## src/rtl/alu_rr_sched.sv

```systemverilog
// alu_rr_sched: round-robin scheduler sharing one registered ALU stage among N_REQ requesters
// One transaction in flight: grant, issue, wait (with watchdog), respond.
module alu_rr_sched #(
   parameter int WIDTH   = 4,
   parameter int N_REQ   = 4,
   parameter int TIMEOUT = 15,
   localparam int IW = (N_REQ > 1) ? $clog2(N_REQ) : 1,
   localparam int TW = $clog2(TIMEOUT + 1)
) (
   input  logic                   i_CLK,
   input  logic                   i_RST,
   input  logic [N_REQ-1:0]       i_REQ_VALID,
   output logic [N_REQ-1:0]       o_REQ_READY,
   input  logic [N_REQ*WIDTH-1:0] i_REQ_A,
   input  logic [N_REQ*WIDTH-1:0] i_REQ_B,
   input  logic [N_REQ*2-1:0]     i_REQ_SEL,
   output logic [N_REQ-1:0]       o_RSP_VALID,
   input  logic [N_REQ-1:0]       i_RSP_READY,
   output logic [WIDTH-1:0]       o_RSP_Y,
   output logic                   o_RSP_ERR,
   output logic                   o_ALU_VALID,
   input  logic                   i_ALU_READY,
   output logic [WIDTH-1:0]       o_ALU_A,
   output logic [WIDTH-1:0]       o_ALU_B,
   output logic [1:0]             o_ALU_SEL,
   input  logic                   i_ALU_VALID,
   output logic                   o_ALU_READY,
   input  logic [WIDTH-1:0]       i_ALU_Y,
   output logic                   o_BUSY,
   output logic [IW-1:0]          o_GRANT_ID
);
   typedef enum logic [1:0] {IDLE = 2'b00, ISSUE = 2'b01, WAIT = 2'b10, RESP = 2'b11} state_t;
   state_t           state, state_d;
   logic [IW-1:0]    ptr, gnt, gnt_id;
   logic             found, expired;
   logic [TW-1:0]    timer;
   logic [WIDTH-1:0] a_q, b_q, y_q;
   logic [1:0]       sel_q;
   logic             err_q;
   // Scan offsets high to low so the nearest valid requester after ptr wins.
   always_comb begin
      found = 1'b0;
      gnt   = ptr;
      for (int i = N_REQ - 1; i >= 0; i--)
         if (i_REQ_VALID[IW'((int'(ptr) + i) % N_REQ)]) begin
            found = 1'b1;
            gnt   = IW'((int'(ptr) + i) % N_REQ);
         end
   end
   assign expired = timer == TW'(TIMEOUT - 1);
   always_comb begin
      state_d = state;
      case (state)
         IDLE:    state_d = found ? ISSUE : IDLE;
         ISSUE:   state_d = i_ALU_READY ? WAIT : ISSUE;
         WAIT:    state_d = (i_ALU_VALID || expired) ? RESP : WAIT;
         RESP:    state_d = i_RSP_READY[gnt_id] ? IDLE : RESP;
         default: state_d = IDLE;
      endcase
   end
   always_ff @(posedge i_CLK or posedge i_RST) begin
      if (i_RST)
         state <= IDLE;
      else
         state <= state_d;
   end
   always_ff @(posedge i_CLK or posedge i_RST) begin
      if (i_RST) begin
         ptr    <= '0;
         gnt_id <= '0;
         timer  <= '0;
         a_q    <= '0;
         b_q    <= '0;
         sel_q  <= '0;
         y_q    <= '0;
         err_q  <= 1'b0;
      end else begin
         if (state == IDLE && found) begin
            a_q    <= i_REQ_A[gnt*WIDTH +: WIDTH];
            b_q    <= i_REQ_B[gnt*WIDTH +: WIDTH];
            sel_q  <= i_REQ_SEL[gnt*2 +: 2];
            gnt_id <= gnt;
            ptr    <= (gnt == IW'(N_REQ - 1)) ? '0 : gnt + 1'b1;
         end
         if (state == ISSUE && i_ALU_READY)
            timer <= '0;
         // A result on the final WAIT cycle beats the watchdog.
         if (state == WAIT) begin
            if (i_ALU_VALID) begin
               y_q   <= i_ALU_Y;
               err_q <= 1'b0;
            end else if (expired) begin
               y_q   <= '0;
               err_q <= 1'b1;
            end else
               timer <= timer + 1'b1;
         end
      end
   end
   assign o_REQ_READY = (state == IDLE && found) ? N_REQ'(1) << gnt : '0;
   assign o_RSP_VALID = (state == RESP) ? N_REQ'(1) << gnt_id : '0;
   assign o_RSP_Y     = y_q;
   assign o_RSP_ERR   = err_q;
   assign o_ALU_VALID = state == ISSUE;
   assign o_ALU_READY = state != RESP;
   assign o_ALU_A     = a_q;
   assign o_ALU_B     = b_q;
   assign o_ALU_SEL   = sel_q;
   assign o_BUSY      = state != IDLE;
   assign o_GRANT_ID  = gnt_id;
endmodule

```

## config.mk

```make
export PLATFORM = ihp-sg13g2
export DESIGN_NAME = alu_rr_sched
export DESIGN_NICKNAME = d
export VERILOG_FILES = /design/src/rtl/alu_rr_sched.sv
export SDC_FILE = /design/constraint.sdc
export NUM_CORES = 1
export LEC_CHECK = 0
export CELL_PAD_IN_SITES_DETAIL_PLACEMENT = 1
export CELL_PAD_IN_SITES_GLOBAL_PLACEMENT = 2
export CORE_ASPECT_RATIO = 0.9
export CORE_MARGIN = 22
export CORE_UTILIZATION = 33
export DETAILED_ROUTE_END_ITERATION = 10
export DONT_BUFFER_PORTS = 1
export HOLD_SLACK_MARGIN = 0.1
export PLACE_DENSITY_LB_ADDON = 0.1
export SLEW_MARGIN = 20
export SYNTH_ARGS = -nofsm -noshare
export SYNTH_HDL_FRONTEND = slang
export SYNTH_SLANG_ARGS = --single-unit
```

## constraint.sdc

```tcl
create_clock -name i_CLK -period 1.2 [get_ports i_CLK]
set_input_delay 0.12 -clock i_CLK [delete_from_list [all_inputs] [get_ports i_CLK]]
set_output_delay 0.12 -clock i_CLK [all_outputs]
set_load 0.05 [all_outputs]
```

## Word level (Yosys, flattened, before mapping)

Cells that the tools add are included.

| cells by class | value |
|---|---|
| $add $sub $neg | 5 |
| magnitude comparators | 5 |
| equality and inequality tests | 6 |
| shift operators | 5 |
| mux-type cells | 38 |
| reduce and logical (&&, ||, !) cells | 7 |

Operator list:

| kind | count |
|---|---|
| 4-bit 2-to-1 mux | 8 |
| 16-bit by 5-bit indexed part select with 4-bit output | 2 |
| 1-bit 2-to-1 mux | 17 |
| 2-bit by 4-bit < comparator with 1-bit output, second input constant | 4 |
| 2-bit 2-to-1 mux | 7 |
| 1-bit binary-select mux with 2-bit select | 5 |
| 2-bit case mux with 4 select lines | 1 |
| 8-bit by 4-bit indexed part select with 2-bit output | 1 |
| 1-bit by 2-bit << shifter with 4-bit output, first input constant | 2 |
| 2-bit equality test, second input constant | 3 |
| 2-bit by 1-bit adder with 2-bit output, second input constant | 2 |
| 2-bit adder, second input constant | 2 |
| 4-bit by 1-bit adder with 4-bit output, second input constant | 1 |
| 4-bit equality test, second input constant | 1 |
| 2-bit nonzero test | 2 |
| 2-bit by 3-bit < comparator with 1-bit output, second input constant | 1 |
| 2-bit by 1-bit equality test with 1-bit output, second input constant | 1 |
| 1-bit logical AND | 2 |
| 2-bit zero test | 1 |
| 2-bit inequality test, second input constant | 1 |
| 2-bit AND reduction | 1 |
| 1-bit logical OR | 1 |

| word-level totals | value |
|---|---|
| register bits | 25 |
| input port bits | 56 |
| output and inout port bits | 28 |
| logic and storage cells | 75 |

## Logic depth before layout (Yosys ltp)

Gate-level depths: netlist of the first run.

| depth | value |
|---|---|
| depth after elaboration | 10 |
| gate-level depth with buffers | 7 |
| gate-level depth less buffers | 5 |

## Least setup slack after synthesis of the first run

Ideal clock, no wire load.

| timing | value |
|---|---|
| path type | reg2out |
| start point | register state[0] |
| end point | output port o_REQ_READY[0] |
| arrival | 1.330 ns |
| required time | 1.080 ns |
| path slack | -0.250 ns |
| stages on the path, launching flop included | 6 |
| buffers on the path | 1 |
| path through | dfrbpq_1 or2_1 nor2_1 buf_1 nand2b_1 nor2_1 |

| on the way | value |
|---|---|
| cells in the longest elaborated chain, start to end | 3 |

RTL lines:

| what | line | source |
|---|---|---|
| start, declared | 33 | `state_t state, state_d;` |
| start signal, assigned | 65 | `state <= state_d;` |
| 2-bit zero test | 100 | `assign o_REQ_READY = (state == IDLE && found) ? N_REQ'(1) << gnt : '0;` |
| 1-bit logical AND | 100 |  |
| 4-bit 2-to-1 mux | 100 |  |
| end, declared | 13 | `output logic [N_REQ-1:0] o_REQ_READY,` |

No other way between the ends.

## Final worst setup path of the first run

| timing | value |
|---|---|
| start point | register ptr[1] |
| end point | output port o_REQ_READY[0] |

| on the way | value |
|---|---|
| cells in the longest elaborated chain, start to end | 10 |

RTL lines:

| what | line | source |
|---|---|---|
| start, declared | 34 | `logic [IW-1:0] ptr, gnt, gnt_id;` |
| start signal, assigned | 83 | `ptr <= (gnt == IW'(N_REQ - 1)) ? '0 : gnt + 1'b1;` |
| 2-bit adder | 45, 47 |  |
| 1-bit binary-select mux with 2-bit select | 45 | `if (i_REQ_VALID[IW'((int'(ptr) + i) % N_REQ)]) begin` |
| 1-bit 2-to-1 mux (not written as such) (2 in a row) | 45 |  |
| 2-bit 2-to-1 mux / 1-bit 2-to-1 mux (equally long branches) (4 in a row) | 45 |  |
| 1-bit by 2-bit << shifter with 4-bit output / 1-bit logical AND (equally long branches) | 100 |  |
| 4-bit 2-to-1 mux * | 100 |  |

Every way passes the cells marked *; elsewhere a longest branch is shown, timed or not. The select of a mux whose other input is x is not followed.

==> insert_results.sql, run 1 <==
INSERT INTO impl_metrics (metric_group, metric, value, unit) VALUES
('status', 'run_status', 'complete, but fails checks', ''),
('status', 'violations', 'setup timing', ''),
('synth', 'synth_fp_nets', '264', ''),
('place', 'dpl.hpwl', '7.767', 'mm'),
('global_routing', 'grt_max_degree', '9', ''),
('synth', 'ys_seq_area_share', '39.94', '%'),
('global_routing', 'grt_pass1_vias', '1963', ''),
('synth', 'post_syn_area_per_cell', '14.74', 'um^2'),
('critical_path', 'cp.required', '1080', 'ps'),
('timing', 'finalCritPeriodShare', '107.9', '%'),
('clock_tree', 'htree_levels', '2', ''),
('synth', 'mux_cell_area_share_after_synthesis', '7.160', '%'),
('cells_and_area', 'nets', '342', ''),
('floorplan', 'floorplan.die_area', '0.01972', 'mm^2'),
('cells_and_area', 'antenna-diode-count', '0', ''),
('floorplan', 'die_height', '135.4', 'um'),
('timing', 'drv_fanout', '0', ''),
('route', 'drt_first_iter_violations', '103', ''),
('timing', 'finClkSkew', '6.375', 'ps'),
('clock_tree', 'clock_latency_on_the_worst_skew_pair', '200', 'ps'),
('clock_tree', 'numClockSinks', '25', ''),
('route', 'detail_route.vias_per_cell', '6.331', ''),
('flow_run', 'max-cap-violations', '0', ''),
('floorplan', 'initial_util', '33.37', '%'),
('route', 'detail_route.wirelength', '9.787', 'mm'),
('floorplan', 'core_area', '0.009188', 'mm^2'),
('timing', 'max-slew-margin-rel', '87.55', '%'),
('floorplan', 'width_of_the_die', '145.6', 'um'),
('timing', 'final-max-slew-violation-count', '0', ''),
('route', 'final_antenna_net_count', '0', ''),
('route', 'drt_first_pass_iters', '4', ''),
('global_routing', 'grt_pass1_wl', '14.42', 'mm'),
('floorplan', 'ioPinCount', '84', ''),
('place', 'buffer_ports.inserted', '0', ''),
('power_and_ir_drop', 'p_leak', '318.6', 'nW'),
('timing', 'setup_repair_after_global_routing_missed_its_margin', 'true', ''),
('synth', 'synthesis_warning_total', '1', ''),
('timing', 'achievable-frequency', '772.6', 'MHz'),
('power_and_ir_drop', 'power-per-cell-area', '1226', 'mW/mm^2'),
('clock_tree', 'cts_root_buf', 'sg13g2_buf_4', ''),
('cells_and_area', 'drive_above_1_share', '19.16', '%'),
('clock_tree', 'clock_transition_at_the_register_clock_pins_on_the_worst_setup_and_hold_paths_after_cts', '50', 'ps'),
('timing', 'final-hold-violation-count', '0', ''),
('synth', 'netlist_instances', '208', ''),
('critical_path', 'critical_setup_path_kind', 'flop to primary output', ''),
('synth', 'synth_comb_area_leader', 'simple AND/OR/NAND/NOR gates', ''),
('global_routing', 'track_usage', '6.832', '%'),
('floorplan', 'placement_rows', '24', ''),
('critical_path', 'cp.arrival', '1170', 'ps'),
('timing', 'tns', '-633.9', 'ps'),
('critical_path', 'start_kind', 'flop', ''),
('place', 'global_placement_routability_congestion', '0.5621', ''),
('synth', 'synth_cell_types', '26', ''),
('synth', 'synthSimpleGateAreaFrac', '24.38', '%'),
('timing', 'finalCriticalPeriod', '1294', 'ps'),
('critical_path', 'cp_max_fo', '4', ''),
('synth', 'register_bit_total_from_synthesis', '25', ''),
('route', 'num_vias', '1817', ''),
('clock_tree', 'number_of_buffers_created_by_cts', '5', ''),
('clock_tree', 'cts_tree', 'done', ''),
('global_routing', 'grt_antenna_before_repair', '0', ''),
('clock_tree', 'max-clock-path-buffers', '2', ''),
('synth', 'synthXorXnorAreaFrac', '0.4734', '%'),
('route', 'wire_per_inst', '34.10', 'um'),
('timing', 'final.setup.worst_slack', '-94.38', 'ps'),
('timing', 'measured_slew_at_the_worst_slew_check_pin', '312.2', 'ps'),
('cells_and_area', 'syn_to_final_growth', '32.78', '%'),
('power_and_ir_drop', 'vdd_drop_max', '7.717', 'mV'),
('timing', 'finalHoldWorstSlack', '118.0', 'ps'),
('synth', 'synth_compound_area_share', '22.72', '%'),
('synth', 'netlist_area_before_placement', '0.003066', 'mm^2'),
('global_routing', 'grt.overflow.total', '0', ''),
('floorplan', 'tapCellCount', '0', ''),
('timing', 'setup_viol', '12', ''),
('route', 'route.detailed.drc', '0', ''),
('min_path', 'type_of_the_most_critical_hold_path', 'input pin to flop', ''),
('critical_path', 'end_kind', 'primary output', '');
## worst paths after layout
check / startpoint / end / slack [ps] / depth (start not counted)
setup / recovery: ptr[1] / o_REQ_READY[0] / -90 / 7
hold / removal: i_REQ_B[8] / o_ALU_B[0] / 120 / 3
setup reg to reg: ptr[1] / o_ALU_A[3] / -50 / 9
hold reg to reg: timer[0] / timer[0] / 330 / 1
max in group asynchronous: i_RST / timer[3] / 770 / 2
min in group asynchronous: i_RST / o_RSP_Y[1] / 130 / 1
## cell usage after synthesis
cell type        count  area share [%]
sg13g2_dfrbpq_1     25              40
sg13g2_and2_2        1            0.36
sg13g2_nand2b_1      6             1.8
sg13g2_buf_1        11             2.6
sg13g2_nor3_1        6             1.8
sg13g2_mux2_1       10             5.9
sg13g2_mux4_1        1             1.2
sg13g2_o21ai_1      27             8.0
sg13g2_nor2b_2       1            0.41
sg13g2_and4_1        1            0.47
sg13g2_nand2_1      13             3.1
sg13g2_nor2_1        5             1.2
sg13g2_inv_1        12             2.1
sg13g2_or2_1         3            0.89
sg13g2_or3_1         1            0.41
sg13g2_a21o_1       16             6.6
sg13g2_a221oi_1     11             5.2
sg13g2_nand4_1       1            0.36
sg13g2_a22oi_1       4             1.4
sg13g2_nor2b_1       5             1.5
sg13g2_and2_1        3            0.89
sg13g2_xnor2_1       1            0.47
sg13g2_nand3b_1      3             1.2
sg13g2_a21oi_1       5             1.5
sg13g2_buf_2         2            0.59
sg13g2_nand3_1      34              10
## power by group
group,switching [mW],internal (mW)
Clock,0.196,0.162
Combinational,1.35,1.20
Sequential,0.433,1.65
Total,1.98,3.01
## area by class of cell
cell class	instances	area, um^2
clock buffers	5	72.58
fillers	662	5117
inverters	12	65.32
clock inverters	3	16.33
multi-input cells	158	1725
repair buffers	84	963.4
flip-flops and latches	25	1228
## critical path: stages (launching register included)
cell and delay (ps):
sg13g2_dfrbpq_2 210, sg13g2_nand2_2 40, sg13g2_a21o_1 120, sg13g2_a221oi_1 210
sg13g2_buf_1 150, sg13g2_nand2b_2 120, sg13g2_nor2_2 50, sg13g2_buf_8 90
## layer usage
layer   GRT usage, %  part of all wire (%)  up-vias  routed length [um]
Metal1             -                     -      939                   -
Metal2         18.24                    56      864                5459
Metal3         10.25                    43       14                4254
Metal4             0                  0.75        0                  73
Metal5             0                     0        -                   0
## state kept, by name, summed over array words and instances, names as in the netlist, 2 cells and up
signal / flops
ptr: 2
o_RSP_Y: 4
o_ALU_A: 4
timer: 4
o_ALU_SEL: 2
o_ALU_B: 4
state: 2
o_GRANT_ID: 2
## through the flow
step                instances  instance area, um^2  utilization, %  power [mW]  setup WS, ps
global route              287                 4072           44.31       5.289        -198.5
CTS                       282                 3984           43.36       4.947        -73.37
detailed placement        245                 3516           38.27       4.307        -38.20
floorplan                 208                 3103               -       3.572        -38.36
global placement          245                 3516           38.27       4.239        -17.13
finish                    287                 4072           44.31       4.992        -94.38
## logic make-up after synthesis
kind of cell | count (synthesis)
buffers and inverters | 25
muxes | 11
AOI/OAI and AO/OA | 63
xor gates and xnor gates | 1
DFF | 25
and+or+nand+nor | 83
## what timing repair did
item                                    in CTS  in global routing
pin swaps                                   22                 17
setup buffers                               25                  7
resized for setup                           15                 15
hold buffers                                 4                  0
hold endpoints to repair                     4                  0
endpoints found under the setup margin      12                 17
## placed cells by master (no fill, tap or decap), drive strengths merged
| cell | n |
|---|---|
| buf | 85 |
| nand3 | 34 |
| o21ai | 27 |
| dfrbpq | 25 |
| a21o | 16 |
| inv | 15 |
| nand2 | 13 |
| a221oi | 11 |
| mux2 | 10 |
| nor3 | 6 |
| nand2b | 6 |
| nor2b | 6 |
| a21oi | 5 |
| nor2 | 5 |
| a22oi | 4 |
| dlygate4sd3 | 4 |
| and2 | 4 |
| nand3b | 3 |
| or2 | 3 |
| or3 | 1 |
| and4 | 1 |
| nand4 | 1 |
| mux4 | 1 |
| xnor2 | 1 |
Note: power is estimated with default switching activity, not from simulation.
==> run 2, diff against run 1 <==
ABC_AREA = 1   (was unset)
CORE_UTILIZATION = 32   (was 33)
==> run 2 against run 1 <==
  * The flow still finishes with violations (setup timing)
  * Setup slack worse by 190 ps
  * Wire length fell by 6.4%
  * Flip-flop and latch count is the same
  * Global-route usage shrank 0.83 points
  * Clock-buffer cell count is the same
  * Clock skew grew 2.7 ps
  * Area after synthesis grew 1.8%
  * Register-to-register slack worse by 220 ps
  * Worst hold slack got worse by 10 ps
  * Sequential share of layout area shrank 0.90 points
  * Critical path depth up 5
  * Critical endpoint unchanged
  * Highest routed layer unchanged
==> insert_results.sql, run 2 <==
INSERT INTO impl_metrics (metric_group, metric, value, unit) VALUES
('synth', 'register_bit_total_from_synthesis', '25', ''),
('floorplan', 'ioPinCount', '84', ''),
('place', 'global_placement_routability_congestion', '0.5647', ''),
('synth', 'ys_seq_area_share', '39.22', '%'),
('synth', 'synth.most_common_cell', 'sg13g2_nand3_1', ''),
('route', 'wire_per_inst', '28.26', 'um'),
('timing', 'measured_slew_at_the_worst_slew_check_pin', '260.7', 'ps'),
('clock_tree', 'max-clock-path-buffers', '2', ''),
('global_routing', 'grt.metal3_usage', '10.51', '%'),
('synth', 'synthesis_warning_total', '1', ''),
('timing', 'drv_fanout', '0', ''),
('min_path', 'type_of_the_most_critical_hold_path', 'input pin to flop', ''),
('critical_path', 'path_cells', 'xnor2_1, buf_2, nand2_2, nand2_2, nand2_2, nand2_2, nand2_2, nand2_2, nand2_2, buf_8, nor3_2, buf_8', ''),
('timing', 'finalCritPeriodShare', '124.0', '%'),
('timing', 'final.setup.worst_slack', '-288.1', 'ps'),
('synth', 'synth_ff_type', 'sg13g2_dfrbpq_1', ''),
('floorplan', 'initial_util', '33.20', '%'),
('clock_tree', 'clock_latency_on_the_worst_skew_pair', '200', 'ps'),
('synth', 'yosys.area.top_type', 'sg13g2_dfrbpq_1', ''),
('clock_tree', 'htree_levels', '2', ''),
('floorplan', 'placement_rows', '24', ''),
('place', 'buffer_ports.inserted', '0', ''),
('timing', 'setup_viol', '19', ''),
('timing', 'finClkSkew', '9.048', 'ps'),
('cells_and_area', 'antenna-diode-count', '0', ''),
('clock_tree', 'clock_transition_at_the_register_clock_pins_on_the_worst_setup_and_hold_paths_after_cts', '50', 'ps'),
('critical_path', 'end_kind', 'primary output', ''),
('synth', 'netlist_instances', '242', ''),
('timing', 'achievable-frequency', '672.0', 'MHz'),
('timing', 'max-slew-margin-rel', '89.60', '%'),
('global_routing', 'grt.overflow.total', '0', ''),
('clock_tree', 'numClockSinks', '25', ''),
('synth', 'synth_fp_nets', '298', ''),
('global_routing', 'grt_pass1_vias', '1972', ''),
('route', 'detail_route.vias_per_cell', '5.568', ''),
('timing', 'finalHoldWorstSlack', '107.5', 'ps'),
('cells_and_area', 'nets', '379', ''),
('place', 'placedCellCount', '284', ''),
('critical_path', 'cp.arrival', '1370', 'ps'),
('place', 'dpl.hpwl', '7.387', 'mm'),
('timing', 'final-max-slew-violation-count', '0', ''),
('cells_and_area', 'layout.cells.non_filler', '324', ''),
('critical_path', 'cp.required', '1080', 'ps'),
('cells_and_area', 'syn_to_final_growth', '34.40', '%'),
('synth', 'netlist_top_cells_count', '42 x sg13g2_nand3_1, 35 x sg13g2_nand2_1, 25 x sg13g2_dfrbpq_1', ''),
('place', 'pre_cts_ws', '-275.9', 'ps'),
('synth', 'ys_top_cells_by_area', 'sg13g2_dfrbpq_1 39%, sg13g2_nand3_1 12%, sg13g2_nand2_1 8.1%', ''),
('cells_and_area', 'drive_above_1_share', '27.78', '%'),
('timing', 'final-hold-violation-count', '0', ''),
('critical_path', 'crit_path_frequent_cell', 'sg13g2_nand2_2', ''),
('floorplan', 'die_height', '137.7', 'um'),
('critical_path', 'critical_path.slowest_cell', 'sg13g2_dfrbpq_2', ''),
('cells_and_area', 'final_cell_mix', '42 x sg13g2_nand3_1, 42 x sg13g2_buf_1, 23 x sg13g2_nand2_1, 23 x sg13g2_dfrbpq_1, 21 x sg13g2_inv_1', ''),
('synth', 'synth_cell_types', '26', ''),
('global_routing', 'grt_max_degree', '9', ''),
('critical_path', 'max_stage_delay', '230', 'ps'),
('global_routing', 'grt_use_metal2', '13.81', '%'),
('global_routing', 'globalRoutemetal4Util', '0', '%'),
('critical_path', 'cp_max_fo', '6', ''),
('status', 'run_status', 'complete, but fails checks', ''),
('place', 'post_dp_cell_area', '0.003569', 'mm^2'),
('floorplan', 'floorplan.die_area', '0.02040', 'mm^2'),
('route', 'detail_route.wirelength', '9.157', 'mm'),
('route', 'final_antenna_net_count', '0', ''),
('cells_and_area', 'fin_area', '0.004197', 'mm^2'),
('route', 'num_vias', '1804', ''),
('route', 'route.detailed.drc', '0', ''),
('synth', 'netlist_area_before_placement', '0.003123', 'mm^2'),
('route', 'drt_first_iter_violations', '63', ''),
('clock_tree', 'cts_tree', 'done', ''),
('timing', 'setup_repair_after_global_routing_missed_its_margin', 'true', ''),
('synth', 'post_syn_area_per_cell', '12.90', 'um^2'),
('global_routing', 'grt_antenna_before_repair', '0', ''),
('floorplan', 'core_area', '0.009406', 'mm^2'),
('clock_tree', 'cts_root_buf', 'sg13g2_buf_4', ''),
('clock_tree', 'number_of_buffers_created_by_cts', '5', ''),
('global_routing', 'top_usage_layer', 'Metal2', ''),
('status', 'violations', 'setup timing', ''),
('critical_path', 'critical_setup_path_kind', 'flop to primary output', ''),
('route', 'drt_first_pass_iters', '4', ''),
('global_routing', 'track_usage', '6.000', '%'),
('floorplan', 'tapCellCount', '0', ''),
('critical_path', 'start_kind', 'flop', ''),
('global_routing', 'grt_pass1_wl', '13.49', 'mm'),
('flow_run', 'max-cap-violations', '0', ''),
('synth', 'synth_top_area_share', '39.22', '%'),
('floorplan', 'width_of_the_die', '148.1', 'um'),
('timing', 'finalCriticalPeriod', '1488', 'ps');
-- run 2: changes by cell type after synthesis, moves of 10 or more --
| cell | before | now |
|---|---|---|
| sg13g2_a21o_1 | 16 | 3 |
| sg13g2_mux2_1 | 10 | 0 |
| sg13g2_a21oi_1 | 5 | 17 |
| sg13g2_o21ai_1 | 27 | 12 |
| sg13g2_nand2_1 | 13 | 35 |
| sg13g2_buf_1 | 11 | 1 |
| sg13g2_nor2_1 | 5 | 16 |
| sg13g2_a221oi_1 | 11 | 0 |
| sg13g2_nor2b_1 | 5 | 20 |
-- run 2: critical path: cells and delay by family (launching register included) --
family                    cells  cell delay, ps
xor gates and xnor gates      1             110
and+or+nand+nor               8             500
buffers and inverters         3             320
DFF                           1             230
-- run 2: what timing repair did --
action                                 in CTS  in global routing
hold buffers                                5                  0
endpoints found under the hold margin       6                  0
setup endpoints to repair                  19                 19
resized for setup                          34                 12
pin swaps                                  14                 16
setup buffers                              25                 10
-- run 2: path summary, 6_finish.rpt --
check                            startpoint             end  slack (ps)  cells past startpoint
worst max-delay path                 ptr[0]  o_REQ_READY[0]        -290                     12
worst min-delay path            i_ALU_READY        state[0]         110                      2
worst max register to register       ptr[0]      o_ALU_B[3]        -270                     13
worst min register to register     timer[3]        timer[3]         340                      2
max in group asynchronous             i_RST          ptr[0]         770                      2
min in group asynchronous             i_RST      o_ALU_B[0]         140                      1
-- run 2: per-stage QoR --
stage / util [%] / TNS [ps]
after floorplan: - / -639.3
after global placement: 37.94 / -3408
after detailed placement: 37.94 / -3666
after CTS: 43.40 / -3990
after global routing: 44.62 / -6504
final: 44.62 / -4481
-- run 2: area by class of cell --
cell class / instances / area, um^2
clock buffers: 5 / 72.58
clock inverters: 3 / 16.33
fillers: 697 / 5209
inverters: 22 / 137.9
multi-input cells: 188 / 1823
flip-flops and latches: 25 / 1228
repair buffers: 81 / 918.1
-- run 2: per-layer routing --
metal,share of wire (%),wire length [um],vias up
Metal1,-,-,986
Metal2,52,4802,810
Metal3,47,4337,8
Metal4,0.19,17,0
Metal5,0,0,-
-- run 2: logic make-up (layout without fill, tap and decap cells) --
kind of cell	after synthesis	after routing	share of synthesized area (%)
simple gates	151	151	42.07
compound gates	35	35	10.92
buf+inv	29	111	6.857
flops	25	25	39.22
xor+xnor	2	2	0.9297
Power of run 2 is not shown: default switching activity piles up to over one toggle a cycle in this logic, so the estimate is an artifact.
